===== src/rtl/mul_pkg.sv =====
// Shared types and constants for the sequential Booth multiplier.
package mul_pkg;

   localparam int WIDTH_DEF = 32;

   typedef enum logic [1:0] {
      IDLE = 2'd0,
      RUN  = 2'd1,
      DONE = 2'd2
   } state_t;

   localparam logic WB_ALU = 1'b0;
   localparam logic WB_MUL = 1'b1;

endpackage


===== src/rtl/booth_step.sv =====
// One radix-2 Booth iteration: conditional add/subtract of M, then arithmetic shift of {A,Q,q_m1}.
module booth_step #(
   parameter int WIDTH = 32
) (
   input  logic [WIDTH:0]   a,
   input  logic [WIDTH-1:0] q,
   input  logic             q_m1,
   input  logic [WIDTH:0]   m,
   output logic [WIDTH:0]   a_next,
   output logic [WIDTH-1:0] q_next,
   output logic             q_m1_next
);

   logic [WIDTH:0] sum;

   always_comb begin
      sum = a;
      case ({q[0], q_m1})
         2'b01:   sum = a + m;
         2'b10:   sum = a - m;
         default: sum = a;
      endcase
   end

   assign a_next    = {sum[WIDTH], sum[WIDTH:1]};
   assign q_next    = {sum[0], q[WIDTH-1:1]};
   assign q_m1_next = q[0];

endmodule


===== src/rtl/booth_mul_seq.sv =====
// Multi-cycle signed Booth multiplier for the EX stage; stalls the pipeline while iterating
// and steers the EX writeback mux to the product for the single completion cycle.
//
// state | meaning
// IDLE  | waiting for start; a held start stalls EX in the request cycle
// RUN   | WIDTH Booth iterations, pipeline stalled
// DONE  | one cycle: product valid, done and wb_sel high, stall released
module booth_mul_seq
   import mul_pkg::*;
#(
   parameter int WIDTH = WIDTH_DEF,
   parameter int CNT_W = 6
) (
   input  logic             clk,
   input  logic             rst_n,
   input  logic             start,
   input  logic [WIDTH-1:0] mcand,
   input  logic [WIDTH-1:0] mplier,
   input  logic             flush,
   output logic             busy,
   output logic             stall,
   output logic             done,
   output logic             wb_sel,
   output logic [WIDTH-1:0] prod_hi,
   output logic [WIDTH-1:0] prod_lo
);

   state_t           state_q, state_d;
   logic [WIDTH:0]   a_q, m_q, a_next;
   logic [WIDTH-1:0] q_q, q_next;
   logic             q_m1_q, q_m1_next;
   logic [CNT_W-1:0] cnt_q;
   logic             accept, last_iter;

   booth_step #(.WIDTH(WIDTH)) u_step (
      .a         (a_q),
      .q         (q_q),
      .q_m1      (q_m1_q),
      .m         (m_q),
      .a_next    (a_next),
      .q_next    (q_next),
      .q_m1_next (q_m1_next)
   );

   assign accept    = (state_q == IDLE) && start && !flush;
   assign last_iter = (state_q == RUN) && (cnt_q == CNT_W'(1)) && !flush;

   always_ff @(posedge clk or negedge rst_n) begin
      if (!rst_n) begin
         state_q <= IDLE;
      end else begin
         state_q <= state_d;
      end
   end

   always_comb begin
      state_d = state_q;
      case (state_q)
         IDLE:    if (start) state_d = RUN;
         RUN:     if (cnt_q == CNT_W'(1)) state_d = DONE;
         DONE:    state_d = IDLE;
         default: state_d = IDLE;
      endcase
      // flush beats both acceptance and completion
      if (flush) state_d = IDLE;
   end

   always_ff @(posedge clk or negedge rst_n) begin
      if (!rst_n) begin
         a_q     <= '0;
         q_q     <= '0;
         q_m1_q  <= 1'b0;
         m_q     <= '0;
         cnt_q   <= '0;
         prod_hi <= '0;
         prod_lo <= '0;
      end else begin
         if (accept) begin
            a_q    <= '0;
            q_q    <= mplier;
            q_m1_q <= 1'b0;
            m_q    <= {mcand[WIDTH-1], mcand};
            cnt_q  <= CNT_W'(WIDTH);
         end else if (state_q == RUN && !flush) begin
            a_q    <= a_next;
            q_q    <= q_next;
            q_m1_q <= q_m1_next;
            cnt_q  <= cnt_q - CNT_W'(1);
         end
         if (last_iter) begin
            prod_hi <= a_next[WIDTH-1:0];
            prod_lo <= q_next;
         end
      end
   end

   assign busy   = (state_q == RUN) || (state_q == DONE);
   assign stall  = (state_q == RUN) || ((state_q == IDLE) && start);
   assign done   = (state_q == DONE) && !flush;
   assign wb_sel = done ? WB_MUL : WB_ALU;

endmodule

===== config.mk =====
export PLATFORM = ihp-sg13g2
export DESIGN_NAME = booth_mul_seq
export DESIGN_NICKNAME = d
export VERILOG_FILES = /design/src/rtl/mul_pkg.sv /design/src/rtl/booth_step.sv /design/src/rtl/booth_mul_seq.sv
export SDC_FILE = /design/constraint.sdc
export NUM_CORES = 1
export LEC_CHECK = 0
export BUFFER_PORTS_ARGS = -buffer_cell sg13g2_buf_2
export CAP_MARGIN = 20
export CELL_PAD_IN_SITES_DETAIL_PLACEMENT = 2
export CELL_PAD_IN_SITES_GLOBAL_PLACEMENT = 2
export CORE_AREA = 18 18 260 263
export DETAILED_ROUTE_END_ITERATION = 7
export DIE_AREA = 0 0 278 281
export GPL_TIMING_DRIVEN = 0
export PLACE_DENSITY = 0.82
export SYNTH_ARGS = -nofsm -noshare
export SYNTH_HDL_FRONTEND = slang
export SYNTH_SLANG_ARGS = --single-unit

===== constraint.sdc =====
create_clock -name clk -period 3.17 [get_ports clk]
set_clock_uncertainty 0.2 [all_clocks]
set_input_delay 0.4755 -clock clk [delete_from_list [all_inputs] [get_ports clk]]
set_output_delay 0.4755 -clock clk [all_outputs]
set_load 0.005 [all_outputs]

-- After elaboration in Yosys (flattened, before gate mapping)
Index checks and enable logic that the tools add are counted.
- add/subtract/negate cells: 3
- eq/ne operators: 7
- multiplexer cells: 14
- reduce and logical (&&, ||, !) cells: 12
- operator list (cell ; count):
    33-bit two-way mux ; 2
    33-bit case mux with 2 select lines ; 1
    32-bit two-way mux ; 2
    33-bit adder ; 1
    33-bit subtractor ; 1
    6-bit two-way mux ; 2
    6-bit by 1-bit equality test with 1-bit output, second input constant ; 1
    1-bit logical AND ; 6
    2-bit two-way mux ; 3
    3-bit != test, second input constant ; 2
    6-bit by 1-bit subtractor with 6-bit output, second input constant ; 1
    2-bit by 1-bit equality test with 1-bit output, second input constant ; 2
    2-bit equality test, second input constant ; 2
    2-bit case mux with 2 select lines ; 1
    1-bit two-way mux ; 3
    2-bit logical NOT ; 1
    1-bit logical OR ; 2
    2-bit AND reduction ; 1
    2-bit nonzero test ; 1
    1-bit logical NOT ; 1
- flip-flop bits (word level): 170
- bits of input ports: 68
- output and inout port bits: 68
- logic and storage cells: 44

-- Longest topological paths before layout
- depth in word-level cells: 4
- mapped depth: 24
- gate-level depth less buffers: 19

-- Cells and area by module
From an unflattened synthesis, not the netlist that was laid out.
- cells, all modules: 1070
- area, all modules: 18733.5 um^2
- by module, submodules not included (module ; instances ; cells each ; area each (um^2) ; seq. area each (um^2)):
    booth_mul_seq ; 1 ; 465 ; 12701.3 ; 8328.1
    booth_step ; 1 ; 605 ; 6032.1 ; 0.0

-- Least setup slack after synthesis
Ideal clock, no wire load.
- path kind: register to register
- from: reg m_q[1]
- to: reg prod_hi[30]
- library setup time: 0.128 ns
- arrival: 2.904 ns
- data required time: 2.842 ns
- path slack: -0.062 ns
- cell stages (with the launch flop): 23
- buffers on the path: 3
- period minus slack after synthesis: 3.232 ns
- cell sequence: dfrbpq_1 > buf_8 > or4_1 > buf_2 > or4_1 > nor4_2 > a21oi_2 > xnor2_1 > buf_4 > a221oi_1 > or4_1 > nand3b_1 > o21ai_1 > o21ai_1 > a221oi_1 > a21oi_1 > o21ai_1 > nand2_2 > a21oi_2 > xnor2_1 > nor2_1 > xnor2_1 > o21ai_1
- longest elaborated chain between the ends: 2
- elaborated cells between the ends (all ways): 3
- those cells by class: add/sub (2); mux (1)
- RTL lines (what ; RTL line ; text):
    start, declared ; booth_mul_seq.sv:29 ; logic [WIDTH:0] a_q, m_q, a_next;
    start signal, assigned ; booth_mul_seq.sv:82 ; m_q <= {mcand[WIDTH-1], mcand};
    33-bit subtractor / 33-bit adder (equally long branches) ; booth_step.sv:20, booth_step.sv:19 ;
    33-bit case mux with 2 select lines (*) ; booth_step.sv:18 ; case ({q[0], q_m1})
    end signal, assigned ; booth_mul_seq.sv:91 ; prod_hi <= a_next[WIDTH-1:0];
    end, declared ; booth_mul_seq.sv:24 ; output logic [WIDTH-1:0] prod_hi,
Mark *: on every way between the ends. The rest lies on a longest branch, timed or not.
A chain may end at the register's enable or synchronous reset.

-- Final worst setup path
- from: reg q_m1_q
- to: reg a_q[30]
- longest elaborated chain between the ends: 4
- elaborated cells between the ends (all ways): 5
- those cells by class: eq/ne (2); mux (3)
- RTL lines (what ; RTL line ; text):
    start, declared ; booth_mul_seq.sv:31 ; logic q_m1_q, q_m1_next;
    start signal, assigned ; booth_mul_seq.sv:87 ; q_m1_q <= q_m1_next;
    2-bit equality test / 2-bit by 1-bit equality test with 1-bit output (equally long branches) ; booth_step.sv:18 ;
    33-bit case mux with 2 select lines (*) ; booth_step.sv:18 ;
    33-bit two-way mux (*) ; booth_mul_seq.sv:84 ; end else if (state_q == RUN && !flush) begin
    33-bit two-way mux (*) ; booth_mul_seq.sv:78 ; if (accept) begin
    end signal, assigned ; booth_mul_seq.sv:85 ; a_q <= a_next;
    end, declared ; booth_mul_seq.sv:29 ;
Mark *: on every way between the ends. The rest lies on a longest branch, timed or not. The select of a mux whose other input is x is not followed.

==> out/metrics.yaml <==
status:
  status: "finished, violations left"
  violations: "fanout limit, setup timing"
layout:
  utilization: 0.458
  num_antenna_cells: 0
  multi_input_area_um2: 10900
  nFillCells: 3841
  drive_gt1_frac: 0.182
  nets: 1983
  regArea_um2: 8300
  area_delta_synth_final_pct: 32.0
worst_setup_path:
  start_kind: "flop"
  crit_path_max_incr_delay_ns: 0.30
  critPathRequiredTime_ns: 3.20
  critPathMaxFanout: 8
  critPathCaptureType: "flop"
  crit_top_cell: "buf_1"
  slowest_stage: "a221oi_1"
  criticalPathCategory: "reg -> reg"
  critPathBufInv: 19
  cp_top_family: "buffers and inverters"
  worst_ep_arrival_time_ns: 4.04
timing:
  fmax_mhz: 249
  finalHoldViolCount: 0
  finalCriticalPeriod_ns: 4.02
  report.final.slew_viol_count: 0
  drv_fanout: 1
  rsz0062_at_grt: "true"
  tightest_slew_ns: 0.428
  finalWorstSetupSlack_ns: -0.848
  fin_crit_sh: 1.27
  finalSetupViolations: 34
  relSlewSlack: 0.829
yosys:
  ys_ff_latch: 169
  synth_top_cell_area_share: 0.408
  synth_mux_area_frac: 0.0483
  syn_inst: 1386
  syn_area_um2: 20300
  synth_compound_area_frac: 0.202
  avgSynthCellArea_um2: 14.6
  ys_types: 32
  synth-xor-area-share: 0.0723
  yosysTopAreaCell: "dfrbpq_1"
  synth_comb_area_leader: "simple AND/OR/NAND/NOR gates"
  synth_most_common_cell: "o21ai_1"
  synthFlopType: "dfrbpq_1"
  synthTopCellsByArea: "dfrbpq_1, o21ai_1, xnor2_1, a22oi_1, mux2_1"
  synth_common_cells: "o21ai_1, dfrbpq_1, nand2_1, buf_1, nor2_1"
  ys_warn_count: 1
  yosysSeqAreaShare: 0.408
  synthSimpleGateAreaFrac: 0.204
  synth_nets: 1454
routing:
  vias: 13900
  first_pass_iters: 4
  routed_wl_um: 82500
  wire_per_inst_um: 42.9
  final_antenna_net_count: 0
  avgViaCountPerCell: 7.23
  drc: 0
  drt_iter0_drc: 1233
grt:
  grt_usage: 0.128
  antenna_found_initial: 0
  grt_pass1_vias: 13700
  grt_max_degree: 17
  grt_pass1_wl_um: 113000
  grt_overflow: 0
clock_tree:
  cts.sinks: 169
  cts_root_buffer: "buf_8"
  insertion_delay_ns: 0.40
  h-tree-depth: 5
  clk_pin_slew_ns: 0.03
  cts_max_path_buffers: 3
  cts_tree: "done"
  cts_buffers: 49
power_and_ir_drop:
  powerDensity_nw_per_um2: 432
  p_leak_nw: 2120
  p_total_mw: 11.6
  max-vdd-ir-drop_uv: 7550
die:
  core_um2: 58400
  io-pin-count: 136
  start_util: 0.347
  nWellTaps: 0
  dieArea_um2: 78100
  die_w_um: 278
  rows: 64
  die_h_um: 281
placed_design:
  gp_congestion: 0.538
  port_buffers: 134
  place_hpwl_um: 49500
flow_run:
  max_cap_violations: 0
worst_hold_path:
  hold_class: "in -> reg"
[per-stage QoR]
step	hold slack, ns	setup TNS (ns)	worst slack [ns]	cells	area (um2)
2_1_floorplan	0.0702	0	0.00990	1386	20300
3_3_place_gp	0.0721	-22.37	-0.892	1520	21500
3_5_place_dp	0.0782	-101.04	-1.99	1646	22400
4_1_cts	0.0349	-5.95	-0.394	1885	26100
5_1_grt	0.0273	-17.87	-1.03	1922	26800
6_report	0.0708	-14.28	-0.848	1922	26800
[where the power goes]
| part | total [mW] | internal, mW | switching (mW) |
|---|---|---|---|
| Combinational | 5.14 | 2.05 | 3.09 |
| Clock | 2.33 | 1.51 | 0.818 |
| Sequential | 4.10 | 3.77 | 0.332 |
[kinds of logic after synthesis]
family,after synthesis
mux,54
simple gates,474
compound gates,408
xor+xnor,101
buf+inv,180
flops,169
[worst register-to-register path: cells and delay by family (launching register included)]
| family | cells | stage delay (ns) |
|---|---|---|
| compound gates | 9 | 1.31 |
| xor+xnor | 2 | 0.25 |
| buf+inv | 19 | 1.52 |
| flops | 1 | 0.20 |
| simple gates | 4 | 0.40 |
[timing repair]
action / 4_1_cts / 5_1_grt
setup buffers: 208 / 66
endpoints found under the hold margin: 0 / 13
gates resized for setup: 132 / 63
hold buffers: 0 / 13
endpoints found under the setup margin: 66 / 48
pin swaps: 80 / 73
[path summary, 6_finish.rpt]
check	depth (start not counted)	end	startpoint	slack (ns)
max	34	a_q[30]	q_m1_q	-0.85
min	3	m_q[11]	mcand[11]	0.07
max reg2reg	34	a_q[30]	q_m1_q	-0.85
min reg2reg	2	prod_hi[10]	prod_hi[10]	0.08
max in group asynchronous	6	m_q[12]	rst_n	1.41
min in group asynchronous	3	state_q[1]	rst_n	0.43
[registers in the layout, indices dropped and copies added (netlist names)]
register,cells
a_q,32
m_q,32
prod_hi,32
prod_lo,32
q_q,32
cnt_q,6
state_q,2
q_m1_q,1
[cell usage in the layout (no fill, tap or decap), drive strengths merged, types with 8 or more instances in the layout]
master	instances
or3	8
buf	644
nand2	126
and2	47
o21ai	205
and3	9
a22oi	95
a221oi	26
nand3b	9
or2	13
nand4	17
nand2b	24
xor2	27
nor2b	20
nand3	27
dfrbpq	169
mux2	54
a21oi	64
a21o	18
dlygate4sd3	13
xnor2	74
nor4	13
inv	59
nor3	41
nor2	108
[final cells by class]
| type | count | share of cell area |
|---|---|---|
| plain buffers | 118 | 0.0433 |
| repair buffers | 490 | 0.170 |
| inverters | 50 | 0.0102 |
| clock buffers | 49 | 0.0562 |
| multi-input cells | 1037 | 0.409 |
| clock inverters | 9 | 0.00183 |
| flip-flops and latches | 169 | 0.310 |
[metal layers]
layer / wire (um) / global-route usage
Metal4: 9180 / 0.0264
Metal3: 32000 / 0.180
Metal2: 41300 / 0.324
Metal5: 81 / 0
Power figures use the tool's default switching activity.
